This design was run with modified .lib files in place of the original ASAP7 PDK's. Gate delays, capacitances and power were changed (see the excerpt below), so these are not the results of the original ASAP7. The PDK's .lef, .gds and wire RC files are unchanged.

$ cat src/rtl/obj_spawner.sv
// ---------------------------------------------------------------------------
// obj_spawner
//   Decides, at each new grid point the player crosses, whether to place an
//   object (coin, wall or turn) a fixed distance ahead. The object is held in
//   a one-entry output register and offered with a valid/ready handshake.
//   While an object is already held and not accepted, any new spawn is
//   discarded and counted.
//
// Ports
//   clk          system clock
//   reset        asynchronous, active-low reset
//   en           spawn enable (gates grid events only)
//   player_dist  player distance
//   rand_val     free-running random word
//   out_valid    object offered
//   out_ready    consumer accepts the offered object
//   out_obj      {lane[1:0], type[1:0], dist[DIST_W-1:0]}
//   drop_cnt     saturating count of objects lost to backpressure
// ---------------------------------------------------------------------------
module obj_spawner #(
  parameter int DIST_W       = 12,
  parameter int LOOKAHEAD    = 80,
  parameter int GRID_LOG2    = 3,
  parameter int SPAWN_THRESH = 128,
  parameter int WALL_THRESH  = 5,
  parameter int TURN_GAP     = 4,
  parameter int DROP_W       = 8
) (
  input  logic              clk,
  input  logic              reset,
  input  logic              en,
  input  logic [DIST_W-1:0] player_dist,
  input  logic [19:0]       rand_val,
  output logic              out_valid,
  input  logic              out_ready,
  output logic [DIST_W+3:0] out_obj,
  output logic [DROP_W-1:0] drop_cnt
);

  localparam logic [1:0] TYPE_COIN  = 2'b00;
  localparam logic [1:0] TYPE_TURN  = 2'b01;
  localparam logic [1:0] TYPE_WALL  = 2'b10;

  localparam logic [1:0] LANE_LEFT  = 2'b10;
  localparam logic [1:0] LANE_MID   = 2'b00;
  localparam logic [1:0] LANE_RIGHT = 2'b01;

  localparam int CD_W = (TURN_GAP < 1) ? 1 : $clog2(TURN_GAP + 1);

  typedef enum logic {EMPTY, HOLD} state_t;

  state_t            state, state_next;
  logic [DIST_W-1:0] prev_dist;
  logic [CD_W-1:0]   turn_cd;

  logic              grid_event;
  logic              spawn;
  logic              load;
  logic              drop;
  logic [1:0]        new_type;
  logic [1:0]        new_lane;
  logic [DIST_W-1:0] new_dist;

  // Bits of the random word this block does not consume.
  logic unused_rand;
  assign unused_rand = ^{rand_val[11:8], rand_val[4]};

  // A grid point counts once: the distance must have changed since last cycle.
  assign grid_event = en
                   && (player_dist[GRID_LOG2-1:0] == '0)
                   && (player_dist != prev_dist);

  // Threshold compared one bit wider so 256 means "always".
  assign spawn = grid_event
              && ({1'b0, rand_val[19:12]} < 9'(SPAWN_THRESH));

  // Distance wraps modulo 2^DIST_W.
  assign new_dist = player_dist + DIST_W'(LOOKAHEAD);

  always_comb begin
    // NOTE: every signal written in always_comb gets a default first, so no
    // path leaves it unassigned and no latch is inferred.
    new_type = TYPE_COIN;
    new_lane = LANE_MID;

    // A suppressed turn (cooldown active) falls through to the wall test.
    if ((rand_val[3:0] == 4'd0) && (turn_cd == '0)) begin
      new_type = TYPE_TURN;
    end else if (rand_val[3:0] < 4'(WALL_THRESH)) begin
      new_type = TYPE_WALL;
    end

    if (new_type == TYPE_TURN) begin
      new_lane = rand_val[5] ? LANE_LEFT : LANE_RIGHT;
    end else begin
      case (rand_val[7:5])
        3'd0, 3'd1, 3'd2: new_lane = LANE_LEFT;
        3'd3, 3'd4:       new_lane = LANE_MID;
        default:          new_lane = LANE_RIGHT;
      endcase
    end
  end

  // Controller: EMPTY/HOLD with a one-entry output register.
  always_comb begin
    state_next = state;
    load       = 1'b0;
    drop       = 1'b0;
    case (state)
      EMPTY: begin
        if (spawn) begin
          load       = 1'b1;
          state_next = HOLD;
        end
      end
      HOLD: begin
        if (spawn) begin
          // Accepting this cycle frees the register for the new object.
          if (out_ready) load = 1'b1;
          else           drop = 1'b1;
        end else if (out_ready) begin
          state_next = EMPTY;
        end
      end
      default: state_next = EMPTY;
    endcase
  end

  // NOTE: sequential state uses non-blocking assignments so every register
  // samples the pre-edge values regardless of statement order.
  always_ff @(posedge clk or negedge reset) begin
    if (!reset) begin
      state     <= EMPTY;
      prev_dist <= '0;
      out_obj   <= '0;
      drop_cnt  <= '0;
      turn_cd   <= '0;
    end else begin
      state     <= state_next;
      prev_dist <= player_dist;

      if (load) begin
        out_obj <= {new_lane, new_type, new_dist};
      end

      if (drop && (drop_cnt != '1)) begin
        drop_cnt <= drop_cnt + 1'b1;
      end

      // Only a turn that actually reaches the output arms the cooldown.
      if (load && (new_type == TYPE_TURN)) begin
        turn_cd <= CD_W'(TURN_GAP);
      end else if (grid_event && (turn_cd != '0)) begin
        turn_cd <= turn_cd - 1'b1;
      end
    end
  end

  assign out_valid = (state == HOLD);

endmodule
$ cat config.mk
export PLATFORM = asap7
export DESIGN_NAME = obj_spawner
export DESIGN_NICKNAME = d
export VERILOG_FILES = /design/src/rtl/obj_spawner.sv
export SDC_FILE = /design/constraint.sdc
export NUM_CORES = 1
export LEC_CHECK = 0
export BUFFER_PORTS_ARGS = -buffer_cell BUFx2_ASAP7_75t_R
export CAP_MARGIN = 20
export CELL_PAD_IN_SITES_DETAIL_PLACEMENT = 1
export CELL_PAD_IN_SITES_GLOBAL_PLACEMENT = 1
export CORE_MARGIN = 3
export CORE_UTILIZATION = 43
export CORNER = WC
export CTS_CLUSTER_DIAMETER = 50
export DETAILED_ROUTE_END_ITERATION = 10
export PLACE_DENSITY = 0.82
export REMOVE_ABC_BUFFERS = 1
export SLEW_MARGIN = 20
export SYNTH_ARGS = -nofsm -noshare
export SYNTH_HDL_FRONTEND = slang
export SYNTH_SLANG_ARGS = --single-unit
export WC_NLDM_LIB_FILES = /design/modified/asap7sc7p5t_AO_RVT_SS_nldm_211120.lib /design/modified/asap7sc7p5t_INVBUF_RVT_SS_nldm_220122.lib /design/modified/asap7sc7p5t_OA_RVT_SS_nldm_211120.lib /design/modified/asap7sc7p5t_SIMPLE_RVT_SS_nldm_211120.lib /design/modified/asap7sc7p5t_SEQ_RVT_SS_nldm_220123.lib
$ cat constraint.sdc
# times in ps, capacitances in fF
create_clock -name clk -period 345 [get_ports clk]
set_input_delay 51.75 -clock clk [delete_from_list [all_inputs] [get_ports clk]]
set_output_delay 51.75 -clock clk [all_outputs]
set_load 0.5 [all_outputs]
$ cat asap7_excerpts/config.mk
# From asap7/config.mk (excerpt)
# A value set with ?= is a default, which the design's own settings replace.
export DONT_USE_CELLS          = *x1p*_ASAP7* *xp*_ASAP7*
export DONT_USE_CELLS          += SDF* ICG*
export MIN_ROUTING_LAYER       ?= M2
export MIN_CLK_ROUTING_LAYER   ?= M4
export MAX_ROUTING_LAYER       ?= M7
$ cat asap7_excerpts/tech.lef
# From asap7/lef/asap7_tech_1x_201209.lef (excerpt)
LAYER M1
  TYPE ROUTING ;
  DIRECTION VERTICAL ;
  PITCH 0.036 ;
  WIDTH 0.018 ;
END M1
LAYER M2
  TYPE ROUTING ;
  DIRECTION HORIZONTAL ;
  WIDTH 0.018 ;
  PITCH 0.045 0.036 ;
END M2
LAYER M3
  TYPE ROUTING ;
  DIRECTION VERTICAL ;
  PITCH 0.036 ;
  WIDTH 0.018 ;
END M3
LAYER M4
  TYPE ROUTING ;
  DIRECTION HORIZONTAL ;
  PITCH 0.048 ;
  WIDTH 0.024 ;
END M4
LAYER M5
  TYPE ROUTING ;
  DIRECTION VERTICAL ;
  PITCH 0.048 ;
  WIDTH 0.024 ;
END M5
LAYER M6
  TYPE ROUTING ;
  DIRECTION HORIZONTAL ;
  PITCH 0.064 ;
  WIDTH 0.032 ;
END M6
LAYER M7
  TYPE ROUTING ;
  DIRECTION VERTICAL ;
  PITCH 0.064 ;
  WIDTH 0.032 ;
  TYPE ROUTING ;
  DIRECTION VERTICAL ;
END M7
# From asap7/lef/asap7sc7p5t_28_R_1x_220121a.lef (excerpt)
SITE asap7sc7p5t
  CLASS CORE ;
  SIZE 0.054 BY 0.270 ;
END asap7sc7p5t
$ cat asap7_excerpts/setRC.tcl
# From asap7/setRC.tcl (excerpt)
# Resistance in kohm and capacitance in fF, per um of wire. Final timing uses extracted values instead.
set_layer_rc -layer M2 -resistance 4.62311E-02 -capacitance 1.84542E-01
set_layer_rc -layer M3 -resistance 3.63251E-02 -capacitance 1.53955E-01
set_layer_rc -layer M4 -resistance 2.03083E-02 -capacitance 1.89434E-01
set_layer_rc -layer M5 -resistance 1.93005E-02 -capacitance 1.71593E-01
set_layer_rc -layer M6 -resistance 1.18619E-02 -capacitance 1.76146E-01
set_layer_rc -layer M7 -resistance 1.25311E-02 -capacitance 1.47030E-01
set_wire_rc -signal -resistance 3.23151E-02 -capacitance 1.73323E-01
set_wire_rc -clock -resistance 5.13971E-02 -capacitance 1.44549E-01
$ cat asap7_excerpts/modified/cells.lib
/* modified .lib (not the original values) */
/* An excerpt, not the whole library; the values are the modified ones that the flow read. Cells:
   for some kinds of gate, the type with the most total area after synthesis of the first run. Some
   cells of the worst setup path after synthesis of the first run are included. Some of that path's
   arcs have their delay table, with only the index points near the path's slews and loads. Where
   several tables fit an arc's edges, the slowest sets its delay; tables that set no delay on this
   path are left out. The other tables are samples, cut to their first index points. Units and
   nominal conditions, the same in each file, are given once. Everything else is left out. */
/* /design/modified/asap7sc7p5t_AO_RVT_SS_nldm_211120.lib (modified) */
library (asap7sc7p5t_AO_RVT_SS_nldm_211120) {
  delay_model : table_lookup;
  capacitive_load_unit (1,ff);
  leakage_power_unit : "1pW";
  time_unit : "1ps";
  voltage_unit : "1V";
  input_threshold_pct_fall : 50;
  input_threshold_pct_rise : 50;
  nom_voltage : 0.63;
  output_threshold_pct_fall : 50;
  output_threshold_pct_rise : 50;
  slew_lower_threshold_pct_fall : 10;
  slew_lower_threshold_pct_rise : 10;
  slew_upper_threshold_pct_fall : 90;
  slew_upper_threshold_pct_rise : 90;
  lu_table_template (delay_template_7x7_x1) {
    variable_1 : input_net_transition;
    variable_2 : total_output_net_capacitance;
  }
  power_lut_template (power_template_7x7_x1) {
    variable_1 : input_transition_time;
    variable_2 : total_output_net_capacitance;
  }
  cell (AOI21x1_ASAP7_75t_R) {
    area : 0.11664;
    leakage_power () {
      value : 1157.61;
    }
    pin (Y) {
      direction : output;
      function : "(!A1 * !B) + (!A2 * !B)";
      max_capacitance : 23.04;
      timing () {
        related_pin : "A1";
        timing_sense : negative_unate;
        timing_type : combinational;
        cell_rise (delay_template_7x7_x1) {
          index_1 ("5, 10, 20");
          index_2 ("0.36, 0.72");
          values ( \
            "6.86536, 8.26654", \
            "7.54304, 8.95441", \
            "8.82554, 10.3058" \
          );
        }
      }
      internal_power () {
        related_pin : "B";
        when : "(!A1 * !A2)";
        rise_power (power_template_7x7_x1) {
          index_1 ("5, 10");
          index_2 ("0.36, 0.72, 1.44");
          values ( \
            "0.164535, 0.166549, 0.168509", \
            "0.161699, 0.162768, 0.165541" \
          );
        }
      }
    }
    pin (A1) {
      direction : input;
      capacitance : 1.16328;
    }
    pin (A2) {
      direction : input;
      capacitance : 1.00045;
    }
    pin (B) {
      direction : input;
      capacitance : 1.20498;
    }
  }
}
/* /design/modified/asap7sc7p5t_INVBUF_RVT_SS_nldm_220122.lib (modified) */
library (asap7sc7p5t_INVBUF_RVT_SS_nldm_211120) {
  lu_table_template (delay_template_7x7_x1) {
    variable_1 : input_net_transition;
    variable_2 : total_output_net_capacitance;
  }
  cell (BUFx2_ASAP7_75t_R) {
    area : 0.0729;
    leakage_power () {
      value : 867.514;
    }
    pin (Y) {
      direction : output;
      function : "A";
      max_capacitance : 92.16;
    }
    pin (A) {
      direction : input;
      capacitance : 0.541955;
    }
  }
  cell (BUFx6f_ASAP7_75t_R) {
    area : 0.1458;
    pin (Y) {
      direction : output;
      function : "A";
      max_capacitance : 184.32;
      timing () {
        related_pin : "A";
        timing_sense : positive_unate;
        timing_type : combinational;
        cell_fall (delay_template_7x7_x1) {
          index_1 ("10, 20");
          index_2 ("2.88, 5.76, 11.52");
          values ( \
            "16.9678, 19.1909, 22.932", \
            "19.3015, 21.569, 25.3515" \
          );
        }
      }
    }
    pin (A) {
      direction : input;
      capacitance : 1.19759;
    }
  }
  cell (INVx1_ASAP7_75t_R) {
    area : 0.04374;
    leakage_power () {
      value : 332.364;
    }
    pin (Y) {
      direction : output;
      function : "!A";
      max_capacitance : 46.08;
      timing () {
        related_pin : "A";
        timing_sense : negative_unate;
        timing_type : combinational;
        cell_rise (delay_template_7x7_x1) {
          index_1 ("5, 10, 20");
          index_2 ("0.72, 1.44, 2.88");
          values ( \
            "7.05458, 10.3825, 16.9539", \
            "8.3109, 11.6618, 18.2407", \
            "10.7991, 14.2204, 20.8141" \
          );
        }
      }
    }
    pin (A) {
      direction : input;
      capacitance : 0.567191;
    }
  }
}
/* /design/modified/asap7sc7p5t_OA_RVT_SS_nldm_211120.lib (modified) */
library (asap7sc7p5t_OA_RVT_SS_nldm_211120) {
  lu_table_template (delay_template_7x7_x1) {
    variable_1 : input_net_transition;
    variable_2 : total_output_net_capacitance;
  }
  cell (OA211x2_ASAP7_75t_R) {
    area : 0.11664;
    leakage_power () {
      value : 1010.12;
    }
    pin (Y) {
      direction : output;
      function : "(A1 * B * C) + (A2 * B * C)";
      max_capacitance : 92.16;
      timing () {
        related_pin : "A2";
        timing_sense : positive_unate;
        timing_type : combinational;
        cell_fall (delay_template_7x7_x1) {
          index_1 ("20, 40");
          index_2 ("1.44, 2.88");
          values ( \
            "35.6679, 39.8167", \
            "39.6098, 43.7583" \
          );
        }
      }
    }
    pin (A1) {
      direction : input;
      capacitance : 0.511345;
    }
    pin (A2) {
      direction : input;
      capacitance : 0.543985;
    }
    pin (B) {
      direction : input;
      capacitance : 0.412384;
    }
    pin (C) {
      direction : input;
      capacitance : 0.423926;
    }
  }
}
/* /design/modified/asap7sc7p5t_SIMPLE_RVT_SS_nldm_211120.lib (modified) */
library (asap7sc7p5t_SIMPLE_RVT_SS_nldm_211120) {
  lu_table_template (delay_template_7x7_x1) {
    variable_1 : input_net_transition;
    variable_2 : total_output_net_capacitance;
  }
  power_lut_template (power_template_7x7_x1) {
    variable_1 : input_transition_time;
    variable_2 : total_output_net_capacitance;
  }
  cell (AND3x1_ASAP7_75t_R) {
    area : 0.08748;
    leakage_power () {
      value : 738.822;
    }
    pin (Y) {
      direction : output;
      function : "(A * B * C)";
      max_capacitance : 46.08;
      timing () {
        related_pin : "A";
        timing_sense : positive_unate;
        timing_type : combinational;
        cell_rise (delay_template_7x7_x1) {
          index_1 ("5, 10, 20");
          index_2 ("0.72, 1.44, 2.88");
          values ( \
            "18.1233, 21.4202, 27.1398", \
            "18.8074, 22.0848, 27.8208", \
            "20.3755, 23.6626, 29.3945" \
          );
        }
      }
    }
    pin (A) {
      direction : input;
      capacitance : 0.625482;
    }
    pin (B) {
      direction : input;
      capacitance : 0.582692;
    }
    pin (C) {
      direction : input;
      capacitance : 0.581791;
    }
  }
  cell (NAND2x1_ASAP7_75t_R) {
    area : 0.08748;
    pin (Y) {
      direction : output;
      function : "(!A) + (!B)";
      max_capacitance : 46.08;
      timing () {
        related_pin : "B";
        timing_sense : negative_unate;
        timing_type : combinational;
        cell_rise (delay_template_7x7_x1) {
          index_1 ("10, 20");
          index_2 ("2.88, 5.76");
          values ( \
            "18.4359, 30.5138", \
            "20.7135, 32.8624" \
          );
        }
      }
    }
    pin (A) {
      direction : input;
      capacitance : 1.16537;
    }
    pin (B) {
      direction : input;
      capacitance : 1.1648;
    }
  }
  cell (NAND3x1_ASAP7_75t_R) {
    area : 0.16038;
    leakage_power () {
      value : 953.671;
    }
    pin (Y) {
      direction : output;
      function : "(!A) + (!B) + (!C)";
      max_capacitance : 46.08;
    }
    pin (A) {
      direction : input;
      capacitance : 1.51868;
    }
    pin (B) {
      direction : input;
      capacitance : 1.4756;
    }
    pin (C) {
      direction : input;
      capacitance : 1.41029;
    }
  }
  cell (NOR2x1_ASAP7_75t_R) {
    area : 0.08748;
    leakage_power () {
      value : 987.347;
    }
    pin (Y) {
      direction : output;
      function : "(!A * !B)";
      max_capacitance : 46.08;
      timing () {
        related_pin : "A";
        timing_sense : negative_unate;
        timing_type : combinational;
        cell_rise (delay_template_7x7_x1) {
          index_1 ("5, 10");
          index_2 ("0.72, 1.44, 2.88");
          values ( \
            "8.22737, 10.9709, 16.3982", \
            "9.19031, 11.9542, 17.4038" \
          );
        }
      }
    }
    pin (A) {
      direction : input;
      capacitance : 0.874391;
    }
    pin (B) {
      direction : input;
      capacitance : 0.888758;
    }
  }
  cell (OR4x1_ASAP7_75t_R) {
    area : 0.10206;
    leakage_power () {
      value : 847.019;
    }
    pin (Y) {
      direction : output;
      function : "(A) + (B) + (C) + (D)";
      max_capacitance : 46.08;
    }
    pin (A) {
      direction : input;
      capacitance : 0.686945;
    }
    pin (B) {
      direction : input;
      capacitance : 0.632251;
    }
    pin (C) {
      direction : input;
      capacitance : 0.627258;
    }
    pin (D) {
      direction : input;
      capacitance : 0.650933;
    }
  }
  cell (OR5x1_ASAP7_75t_R) {
    area : 0.11664;
    pin (Y) {
      direction : output;
      function : "(A) + (B) + (C) + (D) + (E)";
      max_capacitance : 46.08;
      timing () {
        related_pin : "E";
        timing_sense : positive_unate;
        timing_type : combinational;
        cell_fall (delay_template_7x7_x1) {
          index_1 ("40, 80");
          index_2 ("0.72, 1.44");
          values ( \
            "60.6694, 66.2607", \
            "64.7584, 70.3286" \
          );
        }
      }
    }
    pin (A) {
      direction : input;
      capacitance : 0.598992;
    }
    pin (B) {
      direction : input;
      capacitance : 0.539076;
    }
    pin (C) {
      direction : input;
      capacitance : 0.537161;
    }
    pin (D) {
      direction : input;
      capacitance : 0.538748;
    }
    pin (E) {
      direction : input;
      capacitance : 0.584871;
    }
  }
  cell (TIEHIx1_ASAP7_75t_R) {
    area : 0.04374;
    leakage_power () {
      value : 0.722253;
    }
    pin (H) {
      direction : output;
      function : "1";
    }
  }
  cell (XNOR2x1_ASAP7_75t_R) {
    area : 0.17496;
    pin (Y) {
      direction : output;
      function : "(A * B) + (!A * !B)";
      max_capacitance : 46.08;
      timing () {
        related_pin : "B";
        timing_sense : positive_unate;
        timing_type : combinational;
        when : "A";
        cell_rise (delay_template_7x7_x1) {
          index_1 ("20, 40");
          index_2 ("0.72, 1.44");
          values ( \
            "17.7528, 19.5695", \
            "20.449, 22.246" \
          );
        }
      }
    }
    pin (A) {
      direction : input;
      capacitance : 1.89462;
    }
    pin (B) {
      direction : input;
      capacitance : 1.90661;
    }
  }
  cell (XNOR2x2_ASAP7_75t_R) {
    area : 0.16038;
    leakage_power () {
      value : 2492.77;
    }
    pin (Y) {
      direction : output;
      function : "(A * B) + (!A * !B)";
      max_capacitance : 92.16;
      internal_power () {
        related_pin : "B";
        when : "!A";
        rise_power (power_template_7x7_x1) {
          index_1 ("5, 10, 20");
          index_2 ("1.44, 2.88, 5.76");
          values ( \
            "0.379542, 0.384957, 0.390199", \
            "0.376069, 0.38137, 0.386632", \
            "0.372643, 0.377975, 0.383263" \
          );
        }
      }
    }
    pin (A) {
      direction : input;
      capacitance : 1.22698;
    }
    pin (B) {
      direction : input;
      capacitance : 1.16796;
    }
  }
}
/* /design/modified/asap7sc7p5t_SEQ_RVT_SS_nldm_220123.lib (modified) */
library (asap7sc7p5t_SEQ_RVT_SS_nldm_220123) {
  lu_table_template (delay_template_7x7) {
    variable_1 : input_net_transition;
    variable_2 : total_output_net_capacitance;
  }
  power_lut_template (passive_power_template_7x1) {
    variable_1 : input_transition_time;
  }
  cell (DFFASRHQNx1_ASAP7_75t_R) {
    area : 0.37908;
    leakage_power () {
      value : 2002.19;
    }
    pin (QN) {
      direction : output;
      function : "IQN";
      max_capacitance : 46.08;
      timing () {
        related_pin : "CLK";
        timing_sense : non_unate;
        timing_type : rising_edge;
        cell_fall (delay_template_7x7) {
          index_1 ("5, 10");
          index_2 ("2.88, 5.76");
          values ( \
            "67.5311, 80.8886", \
            "68.7375, 82.0859" \
          );
        }
      }
    }
    pin (CLK) {
      direction : input;
      capacitance : 0.551157;
      internal_power () {
        when : "(!D * !RESETN * !SETN * !QN)";
        rise_power (passive_power_template_7x1) {
          index_1 ("5, 10, 20");
          values ( \
            "0.176182, 0.174878, 0.172811" \
          );
        }
      }
    }
    pin (D) {
      direction : input;
      capacitance : 0.67032;
    }
    pin (RESETN) {
      direction : input;
      capacitance : 0.894112;
    }
    pin (SETN) {
      direction : input;
      capacitance : 1.30354;
    }
    ff (IQN,IQNN) {
      clear : "!SETN";
      clocked_on : "CLK";
      next_state : "!D";
      preset : "!RESETN";
    }
  }
}
(results with the modified .lib)
# Use of the excerpt's cells after synthesis of the first run
synth_cell_usage:
  columns: ["cell", "n", "total_area_um2"]
  rows:
  - ["DFFASRHQNx1", 40, 15.163]
  - ["XNOR2x2", 17, 2.726]
  - ["AOI21x1", 12, 1.400]
  - ["INVx1", 32, 1.400]
  - ["XNOR2x1", 7, 1.225]
  - ["AND3x1", 13, 1.137]
  - ["OR4x1", 5, 0.510]
  - ["OA211x2", 4, 0.467]
  - ["NOR2x1", 5, 0.437]
  - ["NAND3x1", 2, 0.321]
  - ["BUFx2", 4, 0.292]
  - ["BUFx6f", 1, 0.146]
  - ["OR5x1", 1, 0.117]
  - ["NAND2x1", 1, 0.087]
  - ["TIEHIx1", 1, 0.044]
  - ["types not in the excerpt (14)", 32, 3.412]
  - ["total", 177, 28.883]

# Slew, load and delay along the worst setup path after synthesis of the first run
# Ideal clock, no wire load.
synth_path_start:
  path_type: "register to register"
  launch_clock_arrival_ps: 0.0
synth_path_arcs:
  columns: ["cell", "arc", "edges", "in_slew_ps", "load_fF", "arc_delay_ps"]
  rows:
  - ["DFFASRHQNx1", "CLK->QN", "rise->fall", 0.0, 3.05, 67.1]
  - ["OR5x1", "E->Y", "fall->fall", 40.1, 1.20, 64.4]
  - ["OR3x1", "C->Y", "fall->fall", 24.9, 1.69, 42.9]
  - ["OA211x2", "A2->Y", "fall->fall", 22.7, 1.20, 35.5]
  - ["BUFx6f", "A->Y", "fall->fall", 15.8, 4.56, 19.6]
  - ["NAND2x1", "B->Y", "fall->rise", 10.1, 2.89, 18.5]
  - ["XNOR2x1", "B->Y", "rise->rise", 33.6, 0.67, 19.5]
synth_path_end:
  arrival_time_ps: 267.5
  required_time_ps: 322.7
  setup_slack_ps: 55.2

(results with the modified .lib)
==> flow_metrics.py, run 1 <==
metrics = {
    "floorplan": {
        "fp.dieW_um": 14.2,
        "ios": 61,
        "coreArea_um2": 63.8,
        "die_h_um": 14.2,
        "die-area_um2": 201,
        "start_util": 0.452,
        "placementRows": 29,
    },
    "placement": {
        "place_ws_ps": 41.6,
        "placed_area_um2": 35.5,
        "port_buffers": 48,
        "place_congestion": 0.513,
        "dp_hpwl_um": 496,
    },
    "run_status": {
        "outcome": "complete, no violations",
    },
    "global_routing": {
        "grt-ovfl-total": 0,
        "grt_usage": 0.0387,
        "grt_pass1_wl_um": 972,
        "grt_pass1_vias": 1896,
        "grt_start_max_net_pins": 41,
    },
    "finish": {
        "area_delta_synth_final_pct": 28.0,
        "fill_cells": 468,
        "antenna_cells": 0,
        "stdcell_area_um2": 37.0,
        "drive_above_1_share": 0.370,
        "nets": 316,
    },
    "detailed_routing": {
        "routed_wirelength_um": 631,
        "drt_pass1_iterations": 4,
        "avgRoutedWirePerCell_um": 1.86,
        "num_vias": 1856,
        "drcViolationCount": 0,
        "drtAntennaViolNets": 0,
        "drtIter0Drc": 45,
        "drt-vias-per-instance": 5.47,
    },
    "synthesis": {
        "async_flop_share": 1.00,
        "yosysSeqAreaShare": 0.525,
        "postSynthCellCount": 177,
        "synth_area_um2": 28.9,
        "syn_area_per_cell_um2": 0.163,
        "netlist_top_cells_count": "DFFASRHQNx1, INVx1, XNOR2x2",
        "synth_most_common_cell": "DFFASRHQNx1",
        "yosys.area.top_type": "DFFASRHQNx1",
        "yosys_register_bits": 40,
        "synth_cell_type_count": 29,
        "yosysWarnings": 1,
        "post-synth-top-area-fraction": 0.525,
        "synth_area_leaders": "DFFASRHQNx1, XNOR2x2, AOI21x1, INVx1, XNOR2x1",
        "synth_flop_cell": "DFFASRHQNx1",
    },
    "timing": {
        "setup_viol": 0,
        "finalSetupTns_ps": 0,
        "fin_worst_skew_ps": 6.99,
        "worst_slew_pin_slew_ps": 221,
        "slew_headroom": 0.310,
        "fin_crit_sh": 0.884,
        "finalCriticalPeriod_ps": 305,
        "fmax_mhz": 3280,
        "slew_violations": 0,
        "finalWorstSetupSlack_ps": 39.9,
        "rsz0062_at_grt": "false",
        "hold_viol": 0,
    },
    "worst_setup_path": {
        "crit_type": "reg -> reg",
        "crit_chain": "OR5x1 -> OR3x1 -> OA211x2 -> NAND2x1 -> XNOR2x1",
        "start_kind": "register",
        "endpoint_kind": "register",
        "crit_family": "simple AND/OR/NAND/NOR gates",
        "cp_max_fo": 7,
        "slowest_stage": "DFFASRHQNx1",
        "cp.arrival_ps": 342,
        "path_buf_inv": 0,
        "critPathMaxStageDelay_ps": 79,
        "worstPathRequired_ps": 382,
    },
    "hold_path": {
        "hold_class": "in -> reg",
    },
    "flow_run": {
        "maxCapViolCount": 0,
    },
    "clock_tree": {
        "clock_sink_count": 40,
        "post_cts_resized": 0,
        "cts_made_buffers": 5,
        "clk_latency_ps": 56,
        "htreeDepth": 2,
        "cts_buffer_depth": 2,
        "cts_tree": "built",
        "cts_root_buf": "BUFx2",
        "path_clk_slew_ps": 48,
    },
    "power_and_ir_drop": {
        "p_leak_nw": 184,
        "cellPowerDensity_nw_per_um2": 5680,
        "ir_worst_vdd_mv": 1.69,
    },
}
==> per-stage QoR <==
stage	instances	util	hold slack, ps	power [mW]
2_1_floorplan	209	-	33.4	0.130
3_3_place_gp	319	0.556	51.5	0.152
3_5_place_dp	319	0.556	51.8	0.153
4_1_cts	337	0.577	0.179	0.212
5_1_grt	339	0.579	7.59	0.220
6_report	339	0.579	11.8	0.210
==> kinds of logic (layout without fill, tap and decap cells) <==
logic type,after synthesis,in the layout,share of synthesized area
AO/OA/AOI/OAI,29,29,0.115
XOR/XNOR,24,24,0.137
buffers and inverters,39,104,0.0697
flip-flops,40,40,0.525
other,1,40,0.00151
AND/OR/NAND/NOR,44,44,0.152
==> where the power goes <==
part           internal (mW)  switching, mW  total [mW]  leakage (nW)
Sequential            0.0850         0.0117      0.0968          50.4
Combinational         0.0271         0.0276      0.0549           129
Clock                 0.0153         0.0429      0.0582          4.16
==> per-layer routing <==
metal,global-route usage,wire [um],up-vias
M1,-,-,728
M2,0.0721,213,1013
M3,0.0731,295,84
M4,0.0260,82,31
M5,0.0198,39,0
M6,0,0,0
M7,0,0,-
==> flip-flops by register name, indices dropped and copies added (netlist names) <==
signal and flops:
out_obj 16, turn_cd 3, prev_dist 12, drop_cnt 8
out_valid 1
==> area by class of cell <==
| class | instances | area, um^2 | share of cell area |
|---|---|---|---|
| clock buffer | 5 | 0.365 | 0.00986 |
| tie | 40 | 1.75 | 0.0473 |
| clock inverter | 3 | 0.262 | 0.00710 |
| tap | 58 | 1.69 | 0.0457 |
| timing repair buffer | 64 | 4.68 | 0.127 |
| multi-input combinational | 97 | 11.7 | 0.315 |
| sequential | 40 | 15.2 | 0.410 |
| inverter | 32 | 1.40 | 0.0379 |
==> cell usage in the layout (no fill, tap or decap) <==
| cell | Yosys | final |
|---|---|---|
| INVx1 | 32 | 32 |
| NOR2x1 | 5 | 5 |
| OA21x2 | 1 | 1 |
| BUFx3 | 2 | 1 |
| OA211x2 | 4 | 4 |
| XNOR2x1 | 7 | 7 |
| AND2x2 | 5 | 5 |
| OR2x2 | 1 | 1 |
| NAND2x2 | 1 | 1 |
| AND5x1 | 3 | 3 |
| AO22x1 | 1 | 1 |
| INVx5 | 0 | 1 |
| OA31x2 | 1 | 1 |
| AO21x1 | 6 | 6 |
| OR3x1 | 2 | 2 |
| NAND3x1 | 2 | 2 |
| INVx4 | 0 | 1 |
| OR5x1 | 1 | 1 |
| NAND2x1 | 1 | 1 |
| XNOR2x2 | 17 | 17 |
| NOR3x1 | 1 | 1 |
| DFFASRHQNx1 | 40 | 40 |
| TIEHIx1 | 1 | 40 |
| AOI21x1 | 12 | 12 |
| OAI21x1 | 4 | 4 |
| AND3x1 | 13 | 13 |
| BUFx2 | 4 | 68 |
| AND4x1 | 2 | 2 |
| OR4x1 | 5 | 5 |
| AND4x2 | 2 | 2 |
| INVx3 | 0 | 1 |
==> worst paths after layout <==
path | startpoint | end | slack (ps) | cells past startpoint
max | drop_cnt[4] | drop_cnt[0] | 40 | 5
min reg2reg | out_obj[5] | out_obj[5] | 49 | 1
min | player_dist[0] | prev_dist[0] | 12 | 2
max reg2reg | drop_cnt[4] | drop_cnt[0] | 40 | 5
max in group asynchronous | reset | out_obj[9] | 257 | 1
min in group asynchronous | reset | out_obj[13] | 42 | 1
==> repair_timing <==
item,4_1_cts,5_1_grt
hold endpoints to repair,10,2
setup buffers,0,0
hold buffers,10,2
(Power assumes the default switching activity.)
==> run 2, diff against run 1 <==
REMOVE_ABC_BUFFERS = unset   (was 1)
(results with the modified .lib)
==> flow_metrics.py, run 2 (synthesized netlist as in run 1, its figures left out) <==
metrics = {
    "power_and_ir_drop": {
        "p_leak_nw": 182,
        "p_switching_mw": 0.0806,
        "switching_share": 0.390,
        "power.internal_mw": 0.126,
        "pwr-share-seq": 0.470,
        "ir_worst_vdd_mv": 1.46,
        "clock_power_share": 0.266,
        "power_frac_comb": 0.264,
        "cellPowerDensity_nw_per_um2": 5620,
        "total_power_mw": 0.207,
    },
    "finish": {
        "layout_commonest_cell": "BUFx2",
        "drive_above_1_share": 0.363,
        "antenna_cells": 0,
        "reg_top3": "out_obj: 16 flops, prev_dist: 12 flops, drop_cnt: 8 flops",
        "regMostFlops": "out_obj",
        "area_delta_synth_final_pct": 27.3,
        "nets": 313,
        "final_cell_mix": "BUFx2, DFFASRHQNx1, TIEHIx1",
        "final_util": 0.576,
        "largest_reg_flops": 16,
        "fill_cells": 463,
    },
    "worst_setup_path": {
        "timing.rr.start": "drop_cnt[1]",
        "cp_max_fo": 7,
        "start_kind": "register",
        "crit_family": "simple AND/OR/NAND/NOR gates",
        "cp.arrival_ps": 342,
        "critPathMaxStageDelay_ps": 84,
        "path_buf_inv": 0,
        "endpoint_kind": "register",
        "reg2reg_to": "drop_cnt[0]",
        "crit_type": "reg -> reg",
        "crit_chain": "OR5x1 -> OR3x1 -> OA211x2 -> NAND2x1 -> XNOR2x1",
        "worstPathRequired_ps": 382,
        "slowest_stage": "DFFASRHQNx1",
        "rrSetupSlack_ps": 40,
        "rr_worst_depth": 5,
    },
    "placement": {
        "dp_hpwl_um": 517,
        "place_ws_ps": 43.8,
        "place_congestion": 0.521,
        "port_buffers": 48,
    },
    "detailed_routing": {
        "num_vias": 1909,
        "avgRoutedWirePerCell_um": 1.94,
        "routed_wirelength_um": 651,
        "drtAntennaViolNets": 0,
        "drtIter0Drc": 52,
        "drcViolationCount": 0,
        "drt-vias-per-instance": 5.68,
        "drt_pass1_iterations": 2,
    },
    "timing": {
        "finalCriticalPeriod_ps": 305,
        "hold_viol": 0,
        "finalSetupTns_ps": 0,
        "rsz0062_at_grt": "false",
        "finalWorstSetupSlack_ps": 40.5,
        "fin_worst_skew_ps": 6.90,
        "setup_viol": 0,
        "worst_slew_pin_slew_ps": 226,
        "fmax_mhz": 3280,
        "fin_crit_sh": 0.883,
        "hold_slack_ps": 13.6,
        "slew_violations": 0,
        "slew_headroom": 0.293,
    },
    "clock_tree": {
        "clock_sink_count": 40,
        "post_cts_resized": 0,
        "cts_tree": "built",
        "cts_root_buf": "BUFx2",
        "htreeDepth": 2,
        "clk_latency_ps": 56,
        "cts_buffer_depth": 2,
        "cts_setup_buffers": 0,
        "ctsHoldBuffers": 8,
        "cts_made_buffers": 5,
        "path_clk_slew_ps": 46,
    },
    "global_routing": {
        "grt-ovfl-total": 0,
        "grt_usage": 0.0397,
        "grt_pass1_wl_um": 1000,
        "grt_start_max_net_pins": 41,
        "grt_pass1_vias": 1931,
    },
    "floorplan": {
        "fp.dieW_um": 14.2,
        "coreArea_um2": 63.8,
        "die-area_um2": 201,
        "start_util": 0.452,
        "placementRows": 29,
        "die_h_um": 14.2,
        "ios": 61,
    },
    "hold_path": {
        "hold_path_depth": 2,
        "min_from": "player_dist[3]",
        "whs_endpoint": "prev_dist[3]",
        "hold_class": "in -> reg",
    },
    "flow_run": {
        "maxCapViolCount": 0,
    },
    "run_status": {
        "outcome": "complete, no violations",
    },
}
[run 2: changes by cell type in the layout (fill, tap and decap cells not counted), sizes merged]
cell and change:
BUF -3
[run 2: layout make-up]
| class | instances | area, um^2 | area share |
|---|---|---|---|
| Tie cell | 40 | 1.75 | 0.0476 |
| Multi-Input combinational cell | 97 | 11.7 | 0.317 |
| Sequential cell | 40 | 15.2 | 0.413 |
| Tap cell | 58 | 1.69 | 0.0460 |
| Clock inverter | 3 | 0.204 | 0.00555 |
| Inverter | 32 | 1.40 | 0.0381 |
| Clock buffer | 5 | 0.365 | 0.00992 |
| Timing Repair Buffer | 61 | 4.52 | 0.123 |
[run 2: how the worst max path moves through the flow]
stage	from	to	slack, ps	cells past startpoint
after floorplan	drop_cnt[4]	drop_cnt[0]	55	6
after global placement	player_dist[7]	out_obj[12]	47	6
after detailed placement	drop_cnt[1]	drop_cnt[0]	44	5
after CTS	drop_cnt[1]	drop_cnt[0]	39	5
after global routing	drop_cnt[1]	drop_cnt[0]	30	5
final	drop_cnt[1]	drop_cnt[0]	40	5
[run 2: metrics by stage]
step | area (um^2) | cells
floorplan | 30.6 | 216
global placement | 35.3 | 316
detailed placement | 35.3 | 316
CTS | 36.5 | 332
global route | 36.8 | 336
finish | 36.8 | 336
[run 2: power by group through the flow]
| stage | sequential (mW) | combinational (mW) | clock (mW) |
|---|---|---|---|
| finish | 0.0972 | 0.0545 | 0.0550 |
| global route | 0.0981 | 0.0587 | 0.0598 |
| CTS | 0.0974 | 0.0552 | 0.0567 |
| detailed placement | 0.0997 | 0.0540 | 0 |
| global placement | 0.0989 | 0.0531 | 0 |
| floorplan | 0.0934 | 0.0397 | 0 |
[run 2: worst register-to-register path: cells and delay by family (launching register included)]
family	cells	stage delay [ps]
AND/OR/NAND/NOR	3	134
flip-flops	1	84
AO/OA/AOI/OAI	1	47
XOR/XNOR	1	21
[run 2: per-layer routing]
metal	global-route usage	wire, um	part of all wire
M2	0.0694	216	0.33
M4	0.0224	69	0.11
M3	0.0799	316	0.49
M6	0	0	0
M5	0.0234	48	0.074
M7	0	0	0
